===== src/rtl/riscv_ctrl_pkg.sv =====
// Shared control definitions for the decode/issue path.
// Holds the issue-controller state encoding and the major-opcode constants
// used by decode.
// is_serial_op() shows how decode derives dec_serial: MISCMEM (FENCE) and
// SYSTEM must issue into an empty pipeline.
package riscv_ctrl_pkg;

  typedef enum logic [1:0] {
    RUN   = 2'd0,
    DRAIN = 2'd1,
    FLUSH = 2'd2
  } ctrl_state_t;

  localparam logic [6:0] OPC_LOAD    = 7'b0000011;
  localparam logic [6:0] OPC_MISCMEM = 7'b0001111;
  localparam logic [6:0] OPC_OPIMM   = 7'b0010011;
  localparam logic [6:0] OPC_AUIPC   = 7'b0010111;
  localparam logic [6:0] OPC_STORE   = 7'b0100011;
  localparam logic [6:0] OPC_OP      = 7'b0110011;
  localparam logic [6:0] OPC_LUI     = 7'b0110111;
  localparam logic [6:0] OPC_BRANCH  = 7'b1100011;
  localparam logic [6:0] OPC_JALR    = 7'b1100111;
  localparam logic [6:0] OPC_JAL     = 7'b1101111;
  localparam logic [6:0] OPC_SYSTEM  = 7'b1110011;

  function automatic logic is_serial_op(input logic [6:0] opcode);
    return (opcode == OPC_MISCMEM) || (opcode == OPC_SYSTEM);
  endfunction

endpackage


===== src/rtl/sb_bitmap.sv =====
// sb_bitmap: 32-entry pending-write bitmap with hazard lookup.
// Ports:
//   clk, reset            clock and asynchronous active-low reset
//   wb_en, wb_rd          writeback this cycle; clears the entry
//   set_en, set_rd        issued writer this cycle; sets the entry
//   rs1en/rs1, rs2en/rs2,
//   rden/rd               operands of the instruction in decode
//   pending               registered bitmap; bit 0 is always 0
//   wb_hit                a writeback to a real register (not x0) is happening
//   haz                   an enabled operand hits a pending entry
module sb_bitmap
  import riscv_ctrl_pkg::*;
(
  input  logic        clk,
  input  logic        reset,
  input  logic        wb_en,
  input  logic [4:0]  wb_rd,
  input  logic        set_en,
  input  logic [4:0]  set_rd,
  input  logic        rs1en,
  input  logic [4:0]  rs1,
  input  logic        rs2en,
  input  logic [4:0]  rs2,
  input  logic        rden,
  input  logic [4:0]  rd,
  output logic [31:0] pending,
  output logic        wb_hit,
  output logic        haz
);

  logic [31:0] pending_reg;
  logic [31:0] wbm;
  logic [31:0] eff;
  logic [31:0] set_mask;

  assign wbm    = (wb_en && (wb_rd != 5'd0)) ? (32'd1 << wb_rd) : 32'd0;
  assign wb_hit = (wbm != 32'd0);

  // A writeback landing this cycle already resolves the hazard.
  assign eff = pending_reg & ~wbm;

  // Bit 0 never sets, so x0 never becomes pending.
  genvar gi;
  generate
    for (gi = 0; gi < 32; gi++) begin : g_set
      if (gi == 0) begin : g_x0
        assign set_mask[gi] = 1'b0;
      end else begin : g_xn
        assign set_mask[gi] = set_en && (set_rd == 5'(gi));
      end
    end
  endgenerate

  // Set is OR-ed in after the clear, so an issue and a writeback to the same
  // register in one cycle leave the entry pending for the new writer.
  always_ff @(posedge clk or negedge reset) begin
    if (!reset) begin
      pending_reg <= 32'd0;
    end else begin
      pending_reg <= eff | set_mask;
    end
  end

  assign haz = (rs1en && (rs1 != 5'd0) && eff[rs1]) ||
               (rs2en && (rs2 != 5'd0) && eff[rs2]) ||
               (rden  && (rd  != 5'd0) && eff[rd]);

  assign pending = pending_reg;

endmodule


===== src/rtl/hazard_scoreboard.sv =====
// hazard_scoreboard: in-order issue controller between decode and execute.
// Stalls on RAW/WAW hazards and on the outstanding-writer limit, sequences a
// fixed-length flush after a redirect, and drains the pipeline before
// serializing (FENCE/SYSTEM) instructions.
// Ports:
//   clk, reset                 clock, asynchronous active-low reset
//   dec_*                      registered decode outputs
//   redirect                   one-cycle taken-branch/jump pulse from execute
//   wb_en, wb_rd               writeback this cycle
//   issue, stall               combinational issue handshake
//   flush                      registered squash of fetch/decode
//   sb_pending, out_cnt        registered scoreboard bitmap and writer count
module hazard_scoreboard
  import riscv_ctrl_pkg::*;
#(
  parameter int MAX_OUT      = 4,
  parameter int FLUSH_CYCLES = 2
) (
  input  logic        clk,
  input  logic        reset,
  input  logic        dec_valid,
  input  logic [4:0]  dec_rs1,
  input  logic        dec_rs1en,
  input  logic [4:0]  dec_rs2,
  input  logic        dec_rs2en,
  input  logic [4:0]  dec_rd,
  input  logic        dec_rden,
  input  logic        dec_serial,
  input  logic        redirect,
  input  logic        wb_en,
  input  logic [4:0]  wb_rd,
  output logic        issue,
  output logic        stall,
  output logic        flush,
  output logic [31:0] sb_pending,
  output logic [3:0]  out_cnt
);

  ctrl_state_t state_reg;
  logic [2:0]  flush_cnt_reg;
  logic        flush_reg;
  logic [3:0]  out_cnt_reg;

  logic        haz;
  logic        wb_hit;
  logic [3:0]  cnt_eff;
  logic        cap_ok;
  logic        serial_blocked;
  logic        issue_int;
  logic        writer_issued;

  sb_bitmap u_sb_bitmap (
    .clk     (clk),
    .reset   (reset),
    .wb_en   (wb_en),
    .wb_rd   (wb_rd),
    .set_en  (writer_issued),
    .set_rd  (dec_rd),
    .rs1en   (dec_rs1en),
    .rs1     (dec_rs1),
    .rs2en   (dec_rs2en),
    .rs2     (dec_rs2),
    .rden    (dec_rden),
    .rd      (dec_rd),
    .pending (sb_pending),
    .wb_hit  (wb_hit),
    .haz     (haz)
  );

  // Writer count as seen after this cycle's writeback; floors at zero so a
  // stray writeback cannot wrap the count.
  assign cnt_eff = (wb_hit && (out_cnt_reg != 4'd0)) ? (out_cnt_reg - 4'd1) : out_cnt_reg;

  assign cap_ok         = (cnt_eff < 4'(MAX_OUT));
  assign serial_blocked = dec_serial && (cnt_eff != 4'd0);

  // reset gates both handshake outputs so nothing issues while reset is held.
  assign issue_int = reset && dec_valid && (state_reg == RUN) && !redirect &&
                     !haz && cap_ok && !serial_blocked;
  assign stall     = reset && dec_valid && !issue_int && !redirect && (state_reg != FLUSH);
  assign issue     = issue_int;

  assign writer_issued = issue_int && dec_rden && (dec_rd != 5'd0);

  always_ff @(posedge clk or negedge reset) begin
    if (!reset) begin
      out_cnt_reg <= 4'd0;
    end else if (writer_issued && !wb_hit) begin
      out_cnt_reg <= out_cnt_reg + 4'd1;
    end else if (!writer_issued && wb_hit && (out_cnt_reg != 4'd0)) begin
      out_cnt_reg <= out_cnt_reg - 4'd1;
    end
  end

  // Redirect outranks every other event, including a pending drain.
  always_ff @(posedge clk or negedge reset) begin
    if (!reset) begin
      state_reg     <= RUN;
      flush_cnt_reg <= 3'd0;
      flush_reg     <= 1'b0;
    end else if (redirect) begin
      state_reg     <= FLUSH;
      flush_cnt_reg <= 3'(FLUSH_CYCLES);
      flush_reg     <= 1'b1;
    end else begin
      case (state_reg)
        RUN: begin
          if (dec_valid && dec_serial && (cnt_eff != 4'd0)) begin
            state_reg <= DRAIN;
          end
        end
        DRAIN: begin
          // Leaves on the registered zero; the serial op issues next cycle.
          if (out_cnt_reg == 4'd0) begin
            state_reg <= RUN;
          end
        end
        FLUSH: begin
          if (flush_cnt_reg <= 3'd1) begin
            state_reg     <= RUN;
            flush_cnt_reg <= 3'd0;
            flush_reg     <= 1'b0;
          end else begin
            flush_cnt_reg <= flush_cnt_reg - 3'd1;
          end
        end
        default: begin
          state_reg <= RUN;
          flush_reg <= 1'b0;
        end
      endcase
    end
  end

  assign flush   = flush_reg;
  assign out_cnt = out_cnt_reg;

endmodule


===== config.mk =====
export PLATFORM = asap7
export DESIGN_NAME = hazard_scoreboard
export DESIGN_NICKNAME = d
export VERILOG_FILES = /design/src/rtl/riscv_ctrl_pkg.sv /design/src/rtl/sb_bitmap.sv /design/src/rtl/hazard_scoreboard.sv
export SDC_FILE = /design/constraint.sdc
export NUM_CORES = 1
export LEC_CHECK = 0
export BUFFER_PORTS_ARGS = -buffer_cell BUFx2_ASAP7_75t_R
export CAP_MARGIN = 10
export CORE_MARGIN = 2.5
export CORE_UTILIZATION = 58
export CORNER = TC
export DETAILED_ROUTE_END_ITERATION = 12
export PLACE_DENSITY = 0.83
export SYNTH_ARGS = -nofsm -noshare
export SYNTH_HDL_FRONTEND = slang
export SYNTH_HIERARCHICAL = 1
export SYNTH_MINIMUM_KEEP_SIZE = 0
export SYNTH_SLANG_ARGS = --single-unit
export TNS_END_PERCENT = 30

===== constraint.sdc =====
# times in ps, capacitances in fF
create_clock -name clk -period 637 [get_ports clk]
set_input_delay 63.7 -clock clk [delete_from_list [all_inputs] [get_ports clk]]
set_output_delay 63.7 -clock clk [all_outputs]
set_load 1 [all_outputs]

===== asap7_excerpts/config.mk =====
# From asap7/config.mk (excerpt)
# A value set with ?= is a default, which the design's own settings replace.
export DONT_USE_CELLS          = *x1p*_ASAP7* *xp*_ASAP7*
export DONT_USE_CELLS          += SDF* ICG*
export PLACE_DENSITY ?= 0.60
export MIN_ROUTING_LAYER       ?= M2
export MIN_CLK_ROUTING_LAYER   ?= M4
export MAX_ROUTING_LAYER       ?= M7

===== asap7_excerpts/tech.lef =====
# From asap7/lef/asap7_tech_1x_201209.lef (excerpt)
LAYER M2
  TYPE ROUTING ;
  DIRECTION HORIZONTAL ;
  WIDTH 0.018 ;
  PITCH 0.045 0.036 ;
END M2
LAYER M3
  TYPE ROUTING ;
  DIRECTION VERTICAL ;
  PITCH 0.036 ;
  WIDTH 0.018 ;
END M3
LAYER M4
  TYPE ROUTING ;
  DIRECTION HORIZONTAL ;
  PITCH 0.048 ;
  WIDTH 0.024 ;
END M4
LAYER M5
  TYPE ROUTING ;
  DIRECTION VERTICAL ;
  PITCH 0.048 ;
  WIDTH 0.024 ;
END M5
LAYER M6
  TYPE ROUTING ;
  DIRECTION HORIZONTAL ;
  PITCH 0.064 ;
  WIDTH 0.032 ;
END M6
LAYER M7
  TYPE ROUTING ;
  DIRECTION VERTICAL ;
  PITCH 0.064 ;
  WIDTH 0.032 ;
  TYPE ROUTING ;
  DIRECTION VERTICAL ;
END M7
# From asap7/lef/asap7sc7p5t_28_R_1x_220121a.lef (excerpt)
SITE asap7sc7p5t
  CLASS CORE ;
  SIZE 0.054 BY 0.270 ;
END asap7sc7p5t

===== asap7_excerpts/setRC.tcl =====
# From asap7/setRC.tcl (excerpt)
# kohm/um and fF/um, for estimates until the routed wires are extracted.
set_layer_rc -layer M2 -resistance 4.62311E-02 -capacitance 1.84542E-01
set_layer_rc -layer M3 -resistance 3.63251E-02 -capacitance 1.53955E-01
set_layer_rc -layer M4 -resistance 2.03083E-02 -capacitance 1.89434E-01
set_layer_rc -layer M5 -resistance 1.93005E-02 -capacitance 1.71593E-01
set_layer_rc -layer M6 -resistance 1.18619E-02 -capacitance 1.76146E-01
set_layer_rc -layer M7 -resistance 1.25311E-02 -capacitance 1.47030E-01
set_wire_rc -signal -resistance 3.23151E-02 -capacitance 1.73323E-01
set_wire_rc -clock -resistance 5.13971E-02 -capacitance 1.44549E-01

===== asap7_excerpts/cells.lib =====
/* An excerpt, not the whole library; the values are those that the flow read. Cells: for some kinds
   of gate, the type with the most total area after synthesis of run 1. It also covers part of the
   worst setup path after synthesis of run 1. Some of that path's arcs have their delay table, in
   full. Where several tables fit an arc's edges, the slowest sets its delay; tables that set no
   delay on this path are left out. Units and nominal conditions, the same in each file, are given
   once. Other cells, attributes and tables are omitted. */
/* asap7/lib/NLDM/asap7sc7p5t_AO_RVT_TT_nldm_211120.lib.gz */
library (asap7sc7p5t_AO_RVT_TT_nldm_211120) {
  delay_model : table_lookup;
  capacitive_load_unit (1,ff);
  leakage_power_unit : "1pW";
  time_unit : "1ps";
  voltage_unit : "1V";
  input_threshold_pct_fall : 50;
  input_threshold_pct_rise : 50;
  nom_temperature : 25;
  nom_voltage : 0.7;
  output_threshold_pct_fall : 50;
  output_threshold_pct_rise : 50;
  slew_lower_threshold_pct_fall : 10;
  slew_lower_threshold_pct_rise : 10;
  slew_upper_threshold_pct_fall : 90;
  slew_upper_threshold_pct_rise : 90;
  operating_conditions (PVT_0P7V_25C) {
    process : 1;
    temperature : 25;
    voltage : 0.7;
  }
  lu_table_template (delay_template_7x7_x1) {
    variable_1 : input_net_transition;
    variable_2 : total_output_net_capacitance;
  }
  cell (AO21x1_ASAP7_75t_R) {
    area : 0.08748;
    leakage_power () {
      value : 121.333;
    }
    pin (Y) {
      direction : output;
      function : "(A1 * A2) + (B)";
    }
    pin (A1) {
      direction : input;
      capacitance : 0.556025;
      rise_capacitance : 0.556025;
      fall_capacitance : 0.547479;
    }
    pin (A2) {
      direction : input;
      capacitance : 0.57002;
      rise_capacitance : 0.57002;
      fall_capacitance : 0.56961;
    }
    pin (B) {
      direction : input;
      capacitance : 0.570737;
      rise_capacitance : 0.56451;
      fall_capacitance : 0.570737;
    }
  }
  cell (AO32x1_ASAP7_75t_R) {
    area : 0.11664;
    pin (Y) {
      direction : output;
      function : "(A1 * A2 * A3) + (B1 * B2)";
      timing () {
        related_pin : "A3";
        timing_sense : positive_unate;
        timing_type : combinational;
        when : "(A1 * A2 * B1 * !B2)";
        cell_rise (delay_template_7x7_x1) {
          index_1 ("5, 10, 20, 40, 80, 160, 320");
          index_2 ("0.72, 1.44, 2.88, 5.76, 11.52, 23.04, 46.08");
          values ( \
            "23.019, 26.7841, 33.2755, 45.1144, 68.019, 113.479, 204.242", \
            "24.0355, 27.7982, 34.2898, 46.131, 69.0381, 114.501, 205.263", \
            "25.7983, 29.5538, 36.0521, 47.8987, 70.8029, 116.276, 207.04", \
            "28.7988, 32.5942, 39.1622, 51.0518, 73.9808, 119.45, 210.213", \
            "33.3005, 37.2153, 43.8717, 55.961, 78.8958, 124.38, 215.181", \
            "39.5613, 43.6876, 50.5169, 62.6435, 85.6988, 131.285, 222.218", \
            "46.8478, 51.3698, 58.552, 70.9686, 94.1542, 139.777, 231.121" \
          );
        }
      }
    }
    pin (A1) {
      direction : input;
      capacitance : 0.502399;
      rise_capacitance : 0.498511;
      fall_capacitance : 0.502399;
    }
    pin (A2) {
      direction : input;
      capacitance : 0.416872;
      rise_capacitance : 0.416872;
      fall_capacitance : 0.413182;
    }
    pin (A3) {
      direction : input;
      capacitance : 0.465327;
      rise_capacitance : 0.465327;
      fall_capacitance : 0.461051;
    }
    pin (B1) {
      direction : input;
      capacitance : 0.443051;
      rise_capacitance : 0.443051;
      fall_capacitance : 0.443037;
    }
    pin (B2) {
      direction : input;
      capacitance : 0.401133;
      rise_capacitance : 0.401133;
      fall_capacitance : 0.395474;
    }
  }
}
/* asap7/lib/NLDM/asap7sc7p5t_INVBUF_RVT_TT_nldm_220122.lib.gz */
library (asap7sc7p5t_INVBUF_RVT_TT_nldm_211120) {
  lu_table_template (delay_template_7x7_x1) {
    variable_1 : input_net_transition;
    variable_2 : total_output_net_capacitance;
  }
  cell (BUFx6f_ASAP7_75t_R) {
    area : 0.1458;
    pin (Y) {
      direction : output;
      function : "A";
      timing () {
        related_pin : "A";
        timing_sense : positive_unate;
        timing_type : combinational;
        cell_fall (delay_template_7x7_x1) {
          index_1 ("5, 10, 20, 40, 80, 160, 320");
          index_2 ("2.88, 5.76, 11.52, 23.04, 46.08, 92.16, 184.32");
          values ( \
            "15.8558, 18.1043, 21.8641, 28.5753, 41.4033, 66.7055, 117.228", \
            "17.6858, 19.9362, 23.7036, 30.4251, 43.2495, 68.5685, 119.083", \
            "21.2604, 23.4789, 27.2467, 33.9522, 46.7578, 72.028, 122.543", \
            "27.2737, 29.6023, 33.501, 40.2615, 53.0502, 78.4474, 128.971", \
            "35.5785, 38.1133, 42.1747, 49.1103, 61.9839, 87.2891, 137.748", \
            "46.8189, 49.6562, 54.0969, 61.3466, 74.2953, 99.6163, 150.213", \
            "62.2754, 65.5446, 70.569, 78.3292, 91.6669, 116.761, 167" \
          );
        }
      }
    }
    pin (A) {
      direction : input;
      capacitance : 1.20287;
      rise_capacitance : 1.20169;
      fall_capacitance : 1.20287;
    }
  }
}
/* asap7/lib/NLDM/asap7sc7p5t_SEQ_RVT_TT_nldm_220123.lib */
library (asap7sc7p5t_SEQ_RVT_TT_nldm_220123) {
  cell (DFFASRHQNx1_ASAP7_75t_R) {
    area : 0.37908;
    leakage_power () {
      value : 288.555;
    }
    pin (QN) {
      direction : output;
      function : "IQN";
    }
    pin (CLK) {
      direction : input;
      capacitance : 0.462899;
      rise_capacitance : 0.462899;
      fall_capacitance : 0.461096;
    }
    pin (D) {
      direction : input;
      capacitance : 0.561679;
      rise_capacitance : 0.561679;
      fall_capacitance : 0.558755;
    }
    pin (RESETN) {
      direction : input;
      capacitance : 0.73979;
      rise_capacitance : 0.73979;
      fall_capacitance : 0.737324;
    }
    pin (SETN) {
      direction : input;
      capacitance : 1.07945;
      rise_capacitance : 1.07724;
      fall_capacitance : 1.07945;
    }
    ff (IQN,IQNN) {
      clear : "!SETN";
      clocked_on : "CLK";
      next_state : "!D";
      preset : "!RESETN";
    }
  }
}
/* asap7/lib/NLDM/asap7sc7p5t_SIMPLE_RVT_TT_nldm_211120.lib.gz */
library (asap7sc7p5t_SIMPLE_RVT_TT_nldm_211120) {
  lu_table_template (delay_template_7x7_x1) {
    variable_1 : input_net_transition;
    variable_2 : total_output_net_capacitance;
  }
  cell (AND2x2_ASAP7_75t_R) {
    area : 0.08748;
    leakage_power () {
      value : 149.786;
    }
    pin (Y) {
      direction : output;
      function : "(A * B)";
    }
    pin (A) {
      direction : input;
      capacitance : 0.483326;
      rise_capacitance : 0.483326;
      fall_capacitance : 0.470103;
    }
    pin (B) {
      direction : input;
      capacitance : 0.526322;
      rise_capacitance : 0.526025;
      fall_capacitance : 0.526322;
    }
  }
  cell (OR3x1_ASAP7_75t_R) {
    area : 0.08748;
    pin (Y) {
      direction : output;
      function : "(A) + (B) + (C)";
      timing () {
        related_pin : "A";
        timing_sense : positive_unate;
        timing_type : combinational;
        cell_fall (delay_template_7x7_x1) {
          index_1 ("5, 10, 20, 40, 80, 160, 320");
          index_2 ("0.72, 1.44, 2.88, 5.76, 11.52, 23.04, 46.08");
          values ( \
            "25.7458, 29.3404, 35.2803, 45.5561, 64.7056, 102.143, 176.808", \
            "26.7856, 30.3813, 36.3023, 46.604, 65.7187, 103.179, 177.828", \
            "29.6559, 33.2429, 39.1567, 49.4658, 68.614, 106.062, 180.722", \
            "35.1281, 38.7962, 44.7739, 55.0552, 74.2353, 111.694, 186.353", \
            "43.2963, 47.0516, 53.1983, 63.8639, 83.2008, 120.714, 195.362", \
            "55.0486, 59.0514, 65.3853, 75.8466, 95.5756, 133.269, 208.129", \
            "72.1277, 76.5694, 83.3569, 94.335, 113.851, 151.605, 226.904" \
          );
        }
      }
    }
    pin (A) {
      direction : input;
      capacitance : 0.591509;
      rise_capacitance : 0.591509;
      fall_capacitance : 0.589412;
    }
    pin (B) {
      direction : input;
      capacitance : 0.553062;
      rise_capacitance : 0.541743;
      fall_capacitance : 0.553062;
    }
    pin (C) {
      direction : input;
      capacitance : 0.553348;
      rise_capacitance : 0.540973;
      fall_capacitance : 0.553348;
    }
  }
}

Yosys cells after proc, flatten, opt, wreduce, memory -nomap -nowiden. Cells that the tools add are included.

Register bits after elaboration: 42. Output and inout port bits: 39. Word-level logic and storage cells: 154.

Add/sub/neg operators: 3. Order comparisons: 5. Equal/unequal tests: 38. Shift-type cells: 1. Mux-type cells: 21. Bitwise logic cells: 3. Reductions and logical operators: 78.

Operator list (count): $eq 5x5->1 const B (16); $logic_and 1x1->1 (56); $eq 5x4->1 const B (8); $and 32x32->32 (1); $mux 32 (1); $not 32->32 (1); $or 32x32->32 (1); $reduce_bool 32->1 (1); $shl 1x5->32 const A (1); $eq 5x3->1 const B (4); $reduce_bool 5->1 (4); $lt 5x6->1 const B (3); $bmux 1 s5 (3); $mux 4 (3); $eq 5x2->1 const B (2); $mux 3 (3); $mux 2 (4); $reduce_bool 4->1 (2); $logic_not 1->1 (6); $ne 3x3->1 const B (2); $pmux 2 s3 (1); $eq 5x1->1 const B (1); $mux 1 (5); $add 4x1->4 const B (1); 17 further kinds (19).

Logic depth before layout (Yosys ltp). Gate-level depths: netlist of run 1.

Depth after elaboration: 21. Depth in mapped cells: 16. Gate-level depth less buffers: 14.

By module. The synthesis of run 1 kept the hierarchy.

By module, submodules not included: sb_bitmap (instances 1, cells an instance 377, area each 43.434 um^2); hazard_scoreboard (instances 1, cells an instance 79, area each 10.002 um^2).

Worst setup path after synthesis of run 1. No wires, ideal clock.

Kind: input -> register. Start point: input wb_rd[1]. End point: register u_sb_bitmap.pending_reg[10] (netlist: u_sb_bitmap/pending[10]). Arrival time: 517.9 ps. Data required time: 615.2 ps. Setup slack: 97.3 ps. Cell stages on the path: 15. Cells stage by stage: BUFx6f > BUFx4f > OR5x1 > AO32x1 > AO21x1 > OA211x2 > AO32x1 > OA211x2 > OR3x1 > OR4x1 > OR5x2 > INVx3 > AND2x2 > AND2x2 > AO32x1.

Cells in the longest elaborated chain, start to end: 18. Elaborated cells between the ends (all ways): 32.

Ends and longest elaborated chain: from (decl) (line hazard_scoreboard.sv:31) `input logic [4:0] wb_rd,`; $reduce_bool 5->1 (line sb_bitmap.sv:36) `assign wbm = (wb_en && (wb_rd != 5'd0)) ? (32'd1 << wb_rd) : 32'd0;`; $logic_and 1x1->1 (line sb_bitmap.sv:36); $mux 32 * (line sb_bitmap.sv:36); $not 32->32 * (line sb_bitmap.sv:40) `assign eff = pending_reg & ~wbm;`; $and 32x32->32 * (line sb_bitmap.sv:40); $bmux 1 s5 (on tied branches) (line sb_bitmap.sv:64, sb_bitmap.sv:65); $mux 1 (on tied branches) (line sb_bitmap.sv:64, sb_bitmap.sv:65); $logic_and 1x1->1 (on tied branches) (line sb_bitmap.sv:64, sb_bitmap.sv:65); [... 2 more ...]; named net haz (line hazard_scoreboard.sv:44) `logic haz;`; $logic_not 1->1 * (line hazard_scoreboard.sv:79) `!haz && cap_ok && !serial_blocked;`; $logic_and 1x1->1 * (line hazard_scoreboard.sv:78) `assign issue_int = reset && dec_valid && (state_reg == RUN) && !redirect &&`; $logic_and 1x1->1 * (2 in series) (line hazard_scoreboard.sv:79); $logic_and 1x1->1 * (2 in series) (line hazard_scoreboard.sv:83) `assign writer_issued = issue_int && dec_rden && (dec_rd != 5'd0);`; named net writer_issued (line hazard_scoreboard.sv:50) `logic writer_issued;`; $logic_and 1x1->1 * (line sb_bitmap.sv:49) `assign set_mask[gi] = set_en && (set_rd == 5'(gi));`; $or 32x32->32 * (line sb_bitmap.sv:60) `pending_reg <= eff | set_mask;`; to (signal assigned) (line sb_bitmap.sv:60); to (decl) (line sb_bitmap.sv:31) `logic [31:0] pending_reg;`.

The timed path passes the listed nets; every way through them passes the cells marked *. The select of a mux whose other input is x is not followed. A chain may end at the register's enable or synchronous reset.

Final worst setup path of run 1.
Start point: input wb_rd[1]. End point: output stall.

Cells in the longest elaborated chain, start to end: 18. Elaborated cells between the ends (all ways): 32.

Ends and longest elaborated chain: $reduce_bool 5->1 (line sb_bitmap.sv:36); $logic_and 1x1->1 (line sb_bitmap.sv:36); $mux 32 * (line sb_bitmap.sv:36); $not 32->32 * (line sb_bitmap.sv:40); $and 32x32->32 * (line sb_bitmap.sv:40); $bmux 1 s5 (on tied branches) (line sb_bitmap.sv:64, sb_bitmap.sv:65); $mux 1 (on tied branches) (line sb_bitmap.sv:64, sb_bitmap.sv:65); $logic_and 1x1->1 (on tied branches) (line sb_bitmap.sv:64, sb_bitmap.sv:65); $logic_or 1x1->1 (line sb_bitmap.sv:64) `assign haz = (rs1en && (rs1 != 5'd0) && eff[rs1]) ||`; $logic_or 1x1->1 * (line sb_bitmap.sv:65) `(rs2en && (rs2 != 5'd0) && eff[rs2]) ||`; named net haz (line hazard_scoreboard.sv:44); $logic_not 1->1 * (line hazard_scoreboard.sv:79); $logic_and 1x1->1 * (line hazard_scoreboard.sv:78); $logic_and 1x1->1 * (2 in series) (line hazard_scoreboard.sv:79); $logic_not 1->1 * (line hazard_scoreboard.sv:80) `assign stall = reset && dec_valid && !issue_int && !redirect && (state_reg != FLUSH);`; $logic_and 1x1->1 * (3 in series) (line hazard_scoreboard.sv:80); to (decl) (line hazard_scoreboard.sv:33) `output logic stall,`.

Marks and branches as above.

The excerpt's cells in the synthesized netlist of run 1.
Cells by type: DFFASRHQNx1 (count 41, area of all instances 15.542 um^2); AO21x1 (count 43, area of all instances 3.762 um^2); AND2x2 (count 39, area of all instances 3.412 um^2); AO32x1 (count 16, area of all instances 1.866 um^2); OR3x1 (count 21, area of all instances 1.837 um^2); BUFx6f (count 3, area of all instances 0.437 um^2); other types (36) (count 293, area of all instances 26.579 um^2); all cells (count 456, area of all instances 53.436 um^2).

Cell delays on the worst setup path before layout of run 1. No wires, ideal clock.

Kind: input -> register. Arrival at the input port: 63.7 ps.

Arcs: BUFx6f (pins A to Y, transitions fall to fall, input slew 0.0 ps, fanout 7, output load 5.08 fF, arc delay 15.7 ps, output arrival 79.4 ps); BUFx4f (pins A to Y, transitions fall to fall, input slew 10.5 ps, fanout 10, output load 5.88 fF, arc delay 22.6 ps, output arrival 102.0 ps); OR5x1 (pins B to Y, transitions fall to fall, input slew 14.5 ps, fanout 4, output load 1.84 fF, arc delay 48.8 ps, output arrival 150.9 ps); AO32x1 (pins A3 to Y, transitions fall to fall, input slew 24.4 ps, fanout 1, output load 0.57 fF, arc delay 34.3 ps, output arrival 185.2 ps); AO21x1 (pins A2 to Y, transitions fall to fall, input slew 11.0 ps, fanout 1, output load 0.52 fF, arc delay 19.8 ps, output arrival 204.9 ps); OA211x2 (pins A2 to Y, transitions fall to fall, input slew 9.3 ps, fanout 1, output load 0.44 fF, arc delay 29.9 ps, output arrival 234.9 ps); AO32x1 (pins B1 to Y, transitions fall to fall, input slew 12.2 ps, fanout 1, output load 0.52 fF, arc delay 29.2 ps, output arrival 264.1 ps); OA211x2 (pins A2 to Y, transitions fall to fall, input slew 10.8 ps, fanout 1, output load 0.59 fF, arc delay 30.8 ps, output arrival 294.9 ps); OR3x1 (pins A to Y, transitions fall to fall, input slew 12.7 ps, fanout 2, output load 1.19 fF, arc delay 29.9 ps, output arrival 324.7 ps); OR4x1 (pins D to Y, transitions fall to fall, input slew 15.1 ps, fanout 1, output load 0.47 fF, arc delay 37.2 ps, output arrival 362.0 ps); OR5x2 (pins C to Y, transitions fall to fall, input slew 12.2 ps, fanout 5, output load 4.59 fF, arc delay 64.9 ps, output arrival 426.8 ps); INVx3 (pins A to Y, transitions fall to rise, input slew 31.9 ps, fanout 10, output load 5.51 fF, arc delay 20.2 ps, output arrival 447.1 ps); AND2x2 (pins B to Y, transitions rise to rise, input slew 23.8 ps, fanout 2, output load 1.05 fF, arc delay 24.1 ps, output arrival 471.2 ps); AND2x2 (pins B to Y, transitions rise to rise, input slew 10.4 ps, fanout 4, output load 2.07 fF, arc delay 22.8 ps, output arrival 493.9 ps); AO32x1 (pins A3 to Y, transitions rise to rise, input slew 14.5 ps, fanout 1, output load 0.56 fF, arc delay 24.0 ps, output arrival 517.9 ps).

Arrival time: 517.9 ps. Data required time: 615.2 ps. Setup slack: 97.3 ps.

==> metrics.md, run 1 <==
| Metric | Value |
|---|---|
| Status | finished, final reports clean |
| Synthesized instance count | roughly 460 |
| CP arrival | about 520 ps |
| Largest register FFs | 31 |
| Slew Limit Fails | 0 |
| Final count of negative-setup-slack endpoints | 0 |
| Worst-skew pair later-pin latency | around 57 ps |
| Worst hold endpoint | state_reg[1]$_DFFE_PN0P_ |
| Die Y | about 15 µm |
| VDD IR max | 1.02 mV |
| Max cap viols | 0 |
| Clock Sinks | about 40 |
| TritonRoute pass-1 iters | 4 |
| # Post-CTS Setup Buffers | 0 |
| Warnings, synthesis | 33 |
| Vias in the first global route | between 4000 and 5000 |
| Kind of end point of the critical path | primary output |
| Drt via density | about 8.4 |
| Commonest non-fill, non-tap cell in the layout | BUFx2 |
| Avg WL per Cell | 2.57 µm |
| Synth unique cells | 42 |
| RSZ-0062 raised after global routing | no |
| Hold Violations, Final | 0 |
| Residual DRC | 0 |
| Crit start category | input pin |
| Total power draw | 209 µW |
| R2R Path End | u_sb_bitmap/pending[5]$_DFF_PN0_ |
| Flop2flop setup slack | 120 ps |
| Ratio of final minimum period to clock period | between 90 and 100% |
| Nets@finish | 579 |
| Largest net degree at the start of global routing | between 40 and 50 |
| Starting Density | slightly above 60% |
| CP max stage cell | AND4x1 |
| Max Clock Skew | approximately 6.4 ps |
| Core box area | 87.7 µm² |
| Pwr/cell area | ~3400 nW/µm² |
| Reg2Reg Depth | 14 |
| Reg2reg start | u_sb_bitmap/pending[26]$_DFF_PN0_ |
| Global Route Usage Sum | 8.71% |
| Crit-path cells | BUFx2 -> INVx1 -> AND4x1 -> NOR2x1 -> AO221x1 -> OA211x2 -> AO32x1 -> OA211x2 -> OR3x1 -> INVx1 -> AND4x2 -> AND4x1 -> OR3x1 -> INVx1 -> BUFx2 |
| Hold Buf Count CTS | 0 |
| Row cnt | 34 |
| Die Wd | 14.6 µm |
| Post-route cell area | around 61 µm² |
| CP peak stage delay | about 45 ps |
| Worst hold slack | between 20 and 30 ps |
| Root buffer cell | BUFx2 |
| Antenna diodes | 0 |
| Num ports | 68 |
| Share of the yosys chip area belonging to registers | about 29% |
| Setup CP Type | input pin to primary output |
| Min-Delay Path Class | input pin to register |
| Final WL | 1590 µm |
| Syn Std Cell Area | between 50 and 60 µm² |
| Worst-path clk slew | roughly 42 ps |
| Max Fclk | between 1500 and 2000 MHz |
| Htree depth | 2 |
| Vias | 5179 |
| CTS buffer count | 5 |
| First-iteration detailed-routing DRC count | between 200 and 250 |
| GRT overflow | 0 |
| Async S/R FF share, synth | 100% |
| Most used cell, CP | INVx1 |
| CTS tree | done |
| CP Buf/Inv Count | 5 |
| DIE AREA | 213 µm² |
| First-pass GRT wire length | about 2400 µm |
| ANT nets after route | 0 |
| GP Congestion | between 0.6 and 0.7 |
| Dpl cell area | approximately 60 µm² |
| Post-Syn Area per Cell | 0.117 µm² |
| Area of the multi-input gates | ~33 µm² |
| Rel. slew slack | between 60% and 70% |
| IO Port Bufs | 66 |
| CP max FO | 16 |
| Share of layout cells above drive strength 1 | 27.0% |
| Worst Hold Depth | 2 |
| Estimated wirelength of the detail-placed design | 1280 µm |
| Hold_sp | redirect |
| Sequential cell area | 15.5 µm² |
| Fill count | approximately 510 |
| Final core occ | a little over two thirds |
| Worst EP required | between 500 and 600 ps |
| Post-CTS Resized | 0 |
| Setup TNS | 0 ps |
| Layout area overhead | 14.0% |
| Most frequent cells in the layout | 72 x BUFx2, 68 x INVx1, 43 x AO21x1, 41 x DFFASRHQNx1, 41 x TIEHIx1 |
| Largest buffer count on any clock path | 2 |
| Worst Tran Pin Value | ~130 ps |
| Synth Register Bits | between 40 and 50 |
| CP top delay family | simple AND/OR/NAND/NOR gates |
| Tmin final | around 580 ps |
| Dominant synthesized flop cell | DFFASRHQNx1 |
| Static leakage | between 40 and 50 nW |
## power breakdown
group	switching (mW)	internal, mW	leakage, nW
clock	0.0274	0.0111	0.614
combinational	0.0486	0.0432	35.3
sequential	0.0133	0.0650	6.48
## cells in the mapped netlist, types with 2 or more instances
cell type | n | share of area [%]
AND5x1 | 14 | 3.1
BUFx3 | 2 | 0.33
OA211x2 | 5 | 1.1
OR2x2 | 4 | 0.65
NOR2x1 | 38 | 6.2
OR5x1 | 11 | 2.4
INVx1 | 68 | 5.6
OA33x2 | 2 | 0.55
AND4x1 | 13 | 2.5
AND2x2 | 39 | 6.4
BUFx6f | 3 | 0.82
BUFx2 | 13 | 1.8
DFFASRHQNx1 | 41 | 29
AO221x1 | 24 | 6.5
AOI211x1 | 3 | 0.98
OA21x2 | 7 | 1.3
AND3x1 | 24 | 3.9
OR3x1 | 21 | 3.4
AO21x1 | 43 | 7.0
TIEHIx1 | 2 | 0.16
OA31x2 | 2 | 0.82
NAND2x1 | 24 | 3.9
INVx2 | 3 | 0.33
BUFx4f | 3 | 0.65
AOI21x1 | 4 | 0.87
AO32x1 | 16 | 3.5
OR4x1 | 12 | 2.3
## metal layers
| metal | part of all wire (%) | routed length, µm | track usage [%] | up-vias |
|---|---|---|---|---|
| M7 | 0 | 0 | 0 | - |
| M6 | 0 | 0 | 0 | 0 |
| M5 | 4.6 | 73 | 2.43 | 0 |
| M4 | 18 | 292 | 3.26 | 78 |
| M3 | 48 | 770 | 17.8 | 683 |
| M2 | 29 | 454 | 18.6 | 2614 |
| M1 | - | - | - | 1804 |
## through the flow
stage	setup slack (ps)	instances
after floorplan	97.3	495
final	52.3	619
after detailed placement	39.6	611
after global placement	51.7	611
after global routing	42.9	619
after CTS	60.4	619
## worst max path at each step
stage | from | endpoint | slack [ps] | cells past startpoint
after floorplan | wb_rd[1] | u_sb_bitmap/pending[10]$_DFF_PN0_ | 97 | 15
after global placement | wb_rd[3] | u_sb_bitmap/pending[11]$_DFF_PN0_ | 52 | 15
after detailed placement | wb_rd[0] | u_sb_bitmap/pending[5]$_DFF_PN0_ | 40 | 15
after CTS | wb_rd[0] | stall | 60 | 15
after global routing | wb_en | stall | 43 | 15
final | wb_rd[1] | stall | 52 | 15
## cell type report
type / count / share of cell area, %
tie: 42 / 3.02
clock inverter: 2 / 0.287
tap: 68 / 3.26
sequential: 41 / 25.5
clock buffer: 6 / 0.718
inverter: 73 / 5.43
multi-input combinational: 318 / 53.4
timing repair buffer: 69 / 8.33
## cells by family after synthesis
family | Yosys count | share of synthesized area [%]
compound gates | 109 | 23.7
buf+inv | 94 | 9.77
flops | 41 | 29.1
other cells | 3 | 0.246
simple gates | 209 | 37.2
Power figures use the tool's default switching activity.
==> run 2, diff against run 1 <==
--- a/config.mk
+++ b/config.mk
@@ -11,6 +11,7 @@
 export CORE_UTILIZATION = 58
 export CORNER = TC
 export DETAILED_ROUTE_END_ITERATION = 12
+export MAX_ROUTING_LAYER = M5
 export PLACE_DENSITY = 0.83
 export SYNTH_ARGS = -nofsm -noshare
 export SYNTH_HDL_FRONTEND = slang
==> metrics.md, run 2 (synthesis results as in run 1) <==
| Metric | Value |
|---|---|
| Residual DRC | 0 (unchanged) |
| CP top delay family | simple AND/OR/NAND/NOR gates |
| Global Route Usage Sum | 11.3% (+2.6 points) |
| Logic pwr share | 43.9% (about the same) |
| Most frequent cells in the layout | 72 x BUFx2, 68 x INVx1, 43 x AO21x1, 41 x DFFASRHQNx1, 41 x TIEHIx1 |
| Wl on M2 | 466 µm (+2.6%) |
| Worst-skew pair later-pin latency | 59 ps (about the same) |
| Die Wd | 14.6 µm (unchanged) |
| Root buffer cell | BUFx2 |
| Row cnt | 34 (unchanged) |
| Layout area overhead | 14.0% (unchanged) |
| Num ports | 68 (unchanged) |
| Flop pwr share | 37.6% (about the same) |
| Worst-path clk slew | 40 ps (-2 ps) |
| CTS buffer count | 5 (unchanged) |
| VDD IR max | 1.05 mV (+3.2%) |
| IO Port Bufs | 66 (unchanged) |
| Max Fclk | 1710 MHz (about the same) |
| Ratio of final minimum period to clock period | 91.9% (about the same) |
| # Post-CTS Setup Buffers | 0 (unchanged) |
| First-iteration detailed-routing DRC count | 214 (-14%) |
| Top layer in use | M5 |
| Antenna diodes | 0 (unchanged) |
| Min-Delay Path Class | input pin to register |
| Net Switching | 88.9 µW (-0.48%) |
| Kind of end point of the critical path | primary output |
| Pwr/cell area | 3420 nW/µm² (-0.22%) |
| ANT nets after route | 0 (unchanged) |
| Clk pwr share | 18.5% (about the same) |
| RSZ-0062 raised after global routing | no |
| Commonest non-fill, non-tap cell in the layout | BUFx2 |
| Post-CTS Resized | 0 (unchanged) |
| Fill count | 486 (-4.9%) |
| Core box area | 87.7 µm² (unchanged) |
| GRT overflow | 0 (unchanged) |
| Avg WL per Cell | 2.55 µm (-0.88%) |
| Hold Buf Count CTS | 0 (unchanged) |
| M3 wire length | 764 µm (-0.78%) |
| Worst EP required | 573 ps (about the same) |
| CP max FO | 18 (+2) |
| Htree depth | 2 (unchanged) |
| Cell Int Power | 119 µW (about the same) |
| Share of layout cells above drive strength 1 | 27.0% (unchanged) |
| CP Buf/Inv Count | 5 (unchanged) |
| Largest register FFs | 31 (unchanged) |
| Tmin final | 585 ps (+0.534 ps) |
| CP peak stage delay | 55 ps (+10 ps) |
| Rel. slew slack | 59.2% (-1.1 points) |
| Total power draw | 208 µW (-0.22%) |
| Switching share of power | 42.7% (-0.11 points) |
| Crit start category | input pin |
| Nets@finish | 579 (unchanged) |
| First-pass GRT wire length | 2380 µm (-0.42%) |
| Static leakage | 42.4 nW (unchanged) |
| GP Congestion | 0.763 (+15%) |
| Most used cell, CP | INVx1 |
| Crit-path cells | BUFx2 -> INVx1 -> OR5x1 -> AND2x2 -> AO221x1 -> OA31x2 -> AO32x1 -> OA211x2 -> OR3x1 -> INVx1 -> AND4x2 -> AND4x1 -> OR3x1 -> INVx1 -> BUFx2 |
| Max Clock Skew | 7.58 ps (+1.15 ps) |
| Estimated wirelength of the detail-placed design | 1280 µm (-0.16%) |
| Setup CP Type | input pin to primary output |
| TritonRoute pass-1 iters | 4 (unchanged) |
| Hold Violations, Final | 0 (unchanged) |
| DIE AREA | 213 µm² (unchanged) |
| Largest net degree at the start of global routing | 42 (unchanged) |
| Clock Sinks | 41 (unchanged) |
| Vias in the first global route | 4380 (-0.93%) |
| Slew Limit Fails | 0 (unchanged) |
| Worst Tran Pin Value | 131 ps (+3.50 ps) |
| Largest buffer count on any clock path | 2 (unchanged) |
| CP arrival | 522 ps (about the same) |
| CP max stage cell | OR5x1 |
| Vias | 5107 (-1.4%) |
| Final count of negative-setup-slack endpoints | 0 (unchanged) |
| CTS tree | done |
| Status | finished, final reports clean |
| Starting Density | 60.9% (unchanged) |
| Total length of routed M4 wires | 276 µm (-5.5%) |
| Final WL | 1580 µm (-0.88%) |
| Drt via density | 8.25 (-1.4%) |
| Setup TNS | 0 ps (unchanged) |
| Die Y | 14.6 µm (unchanged) |
| Final core occ | 69.4% (unchanged) |
| Max cap viols | 0 (unchanged) |
[run 2: cell counts in the layout (fill, tap and decap cells not counted)]
Identical to the previous run, type by type.
[run 2: final timing paths]
check                                                  start                                end  slack (ps)  cells past startpoint
hold / removal                                      redirect           state_reg[1]$_DFFE_PN0P_          28                      2
min in group asynchronous                              reset   u_sb_bitmap/pending[3]$_DFF_PN0_          43                      2
setup reg to reg           u_sb_bitmap/pending[26]$_DFF_PN0_  u_sb_bitmap/pending[11]$_DFF_PN0_         120                     14
max in group asynchronous                              reset             out_cnt[0]$_DFFE_PN0P_         557                      2
setup / recovery                                    wb_rd[0]                              stall          52                     15
hold reg to reg                 flush_cnt_reg[2]$_DFFE_PN0P_       flush_cnt_reg[2]$_DFFE_PN0P_          69                      2
[run 2: power groups by stage]
stage / Sequential (mW) / Clock [mW] / Combinational (mW)
finish: 0.0782 / 0.0386 / 0.0914
global route: 0.0789 / 0.0404 / 0.0957
CTS: 0.0780 / 0.0382 / 0.0908
detailed placement: 0.0800 / 0 / 0.0905
global placement: 0.0799 / 0 / 0.0899
floorplan: 0.0777 / 0 / 0.0682
[run 2: through the flow]
| step | worst slack (ps) | hold slack (ps) | std cells | instance area (µm²) |
|---|---|---|---|---|
| 2_1_floorplan | 97.3 | 42.5 | 495 | 55.1 |
| 3_3_place_gp | 51.6 | 70.2 | 611 | 60.3 |
| 3_5_place_dp | 39.5 | 70.8 | 611 | 60.3 |
| 4_1_cts | 61.3 | 27.2 | 619 | 60.9 |
| 5_1_grt | 43.4 | 24.9 | 619 | 60.9 |
| 6_report | 51.8 | 27.8 | 619 | 60.9 |
[run 2: worst register-to-register path: cells and delay by family (launching register included)]
family | cells | stage delay, ps
flip-flops | 1 | 70
AO/OA/AOI/OAI | 6 | 170
AND/OR/NAND/NOR | 6 | 214
buffers and inverters | 2 | 45
[run 2: final cells by class]
cell class | instances | area (µm²) | share of cell area, %
multi-input combinational | 318 | 32.5 | 53.4
sequential | 41 | 15.5 | 25.5
timing repair buffer | 69 | 5.07 | 8.33
inverter | 73 | 3.31 | 5.43
tap | 68 | 1.98 | 3.26
tie | 42 | 1.84 | 3.02
clock buffer | 6 | 0.437 | 0.718
clock inverter | 2 | 0.175 | 0.287
[run 2: routing by layer]
| layer | up-vias | GRT usage (%) |
|---|---|---|
| M6 | 0 | - |
| M7 | - | - |
| M5 | 0 | 2.32 |
| M3 | 600 | 17.7 |
| M4 | 83 | 3.41 |
| M2 | 2620 | 18.5 |
| M1 | 1804 | - |
==> run 3, diff against run 2 <==
--- a/config.mk
+++ b/config.mk
@@ -7,6 +7,7 @@
 export LEC_CHECK = 0
 export BUFFER_PORTS_ARGS = -buffer_cell BUFx2_ASAP7_75t_R
 export CAP_MARGIN = 10
+export CORE_ASPECT_RATIO = 0.8
 export CORE_MARGIN = 2.5
 export CORE_UTILIZATION = 58
 export CORNER = TC
==> metrics.md, run 3 (synthesis results as in run 1) <==
| Metric | Value |
|---|---|
| Status | finished, final reports clean |
| Largest net degree at the start of global routing | 43 (+2.4%) |
| Max Clock Skew | 4.91 ps (-2.68 ps) |
| Final WL | 1560 µm (-0.89%) |
| Num ports | 68 (unchanged) |
| Nets@finish | 580 (+0.17%) |
| Global Route Usage Sum | 11.0% (-0.30 points) |
| Antenna diodes | 0 (unchanged) |
| Largest register FFs | 31 (unchanged) |
| Estimated wirelength of the detail-placed design | 1260 µm (-1.7%) |
| Post-CTS Resized | 0 (unchanged) |
| Clock Sinks | 41 (unchanged) |
| Starting Density | 59.7% (-1.2 points) |
| Most frequent cells in the layout | 68 x INVx1, 67 x BUFx2, 43 x AO21x1, 41 x DFFASRHQNx1, 41 x TIEHIx1 |
| Core box area | 89.5 µm² (+2.0%) |
| Layout area overhead | 14.1% (about the same) |
| Residual DRC | 0 (unchanged) |
| Hold Violations, Final | 0 (unchanged) |
| IO Port Bufs | 66 (unchanged) |
| Final count of negative-setup-slack endpoints | 0 (unchanged) |
| Worst EP required | 573 ps (about the same) |
| # Post-CTS Setup Buffers | 0 (unchanged) |
| CP max FO | 18 (unchanged) |
| Non-filler instance count after layout | 614 (-0.81%) |
| Commonest non-fill, non-tap cell in the layout | INVx1 |
| Min-Delay Path Class | input pin to async pin |
| Setup TNS | 0 ps (unchanged) |
| Vias | 5054 (-1.0%) |
| Wl on M2 | 481 µm (+3.2%) |
| Crit-path cells | BUFx2 -> INVx1 -> OR5x1 -> AND2x2 -> AO221x1 -> OA31x2 -> AO32x1 -> OA211x2 -> OR3x1 -> INVx1 -> AND4x2 -> AND4x1 -> OR3x1 -> INVx1 -> BUFx2 |
| Slew Limit Fails | 0 (unchanged) |
| Final WS setup | 57.7 ps (+5.90 ps) |
| Max Fclk | 1730 MHz (+1.0%) |
| Largest buffer count on any clock path | 2 (unchanged) |
| CTS buffer count | 5 (unchanged) |
| TritonRoute pass-1 iters | 4 (unchanged) |
| Ratio of final minimum period to clock period | 90.9% (-0.93 points) |
| Row cnt | 31 (-8.8%) |
| Most used cell, CP | INVx1 |
| Setup WS pre-CTS | 45.3 ps (+5.82 ps) |
| CP arrival | 516 ps (-6 ps) |
| CTS tree | done |
| Static leakage | 42.7 nW (+0.85%) |
| Vias in the first global route | 4318 (-1.4%) |
| Max cap viols | 0 (unchanged) |
| First-pass GRT wire length | 2330 µm (-2.2%) |
| Rel. slew slack | 34.9% (-24 points) |
| Total length of routed M4 wires | 300 µm (+8.7%) |
| Die Y | 13.6 µm (-6.9%) |
| Post-route cell area | 61.0 µm² (about the same) |
| Drt via density | 8.23 (-0.23%) |
| GRT overflow | 0 (unchanged) |
| CP peak stage delay | 55 ps (about the same) |
| CP top delay family | simple AND/OR/NAND/NOR gates |
| Setup CP Type | input pin to primary output |
| Kind of end point of the critical path | primary output |
| DIE AREA | 214 µm² (+0.28%) |
| CP max stage cell | OR5x1 |
| Pwr/cell area | 3530 nW/µm² (+3.2%) |
| Share of layout cells above drive strength 1 | 27.2% (+0.13 points) |
| Worst-path clk slew | 24 ps (-16 ps) |
| Avg WL per Cell | 2.54 µm (about the same) |
| Die Wd | 15.7 µm (+7.8%) |
| Dpl cell area | 60.2 µm² (-0.15%) |
| VDD IR max | 1.64 mV (+55%) |
| Worst Tran Pin Value | 208 ps (+77.6 ps) |
| M3 wire length | 716 µm (-6.3%) |
| Worst hold slack | 32.7 ps (+4.90 ps) |
| Root buffer cell | BUFx4 |
| Htree depth | 2 (unchanged) |
| CP Buf/Inv Count | 5 (unchanged) |
| Hold Buf Count CTS | 0 (unchanged) |
| Tmin final | 579 ps (-5.90 ps) |
| Crit start category | input pin |
| Dpl cells | 606 (-0.82%) |
| Final core occ | 68.1% (-1.3 points) |
| Total power draw | 215 µW (+3.3%) |
| ANT nets after route | 0 (unchanged) |
| GP Congestion | 0.744 (-2.5%) |
| Worst-skew pair later-pin latency | 58 ps (about the same) |
| RSZ-0062 raised after global routing | no |
| First-iteration detailed-routing DRC count | 188 (-12%) |
## run 3: power by group
group	leakage (nW)	switching (mW)	internal, mW
sequential	6.48	0.0131	0.0653
clock	0.870	0.0274	0.0173
combinational	35.4	0.0485	0.0434
total	42.7	0.0890	0.126
## run 3: routing by layer
layer | up-vias | GRT usage, % | share of wire (%)
M1 | 1806 | - | -
M2 | 2619 | 19.3 | 31
M3 | 569 | 16.3 | 46
M4 | 60 | 3.50 | 19
M5 | 0 | 1.90 | 4.1
M6 | 0 | - | 0
M7 | - | - | 0
## run 3: final timing paths
kind | from | endpoint | slack [ps] | cells after the start
max | wb_rd[0] | stall | 58 | 15
min | reset | flush_cnt_reg[1]$_DFFE_PN0P_ | 33 | 1
max reg2reg | u_sb_bitmap/pending[26]$_DFF_PN0_ | u_sb_bitmap/pending[10]$_DFF_PN0_ | 127 | 14
min reg2reg | flush$_DFFE_PN0P_ | flush$_DFFE_PN0P_ | 69 | 2
max in group asynchronous | reset | u_sb_bitmap/pending[31]$_DFF_PN0_ | 553 | 1
min in group clk | redirect | flush$_DFFE_PN0P_ | 33 | 2
## run 3: final cells by class
cell class | count | area [µm²]
Tap cell | 62 | 1.81
Sequential cell | 41 | 15.5
Fill cell | 494 | 28.5
Clock inverter | 2 | 0.175
Inverter | 73 | 3.31
Multi-Input combinational cell | 318 | 32.5
Timing Repair Buffer | 70 | 5.16
Clock buffer | 6 | 0.583
Tie cell | 42 | 1.84
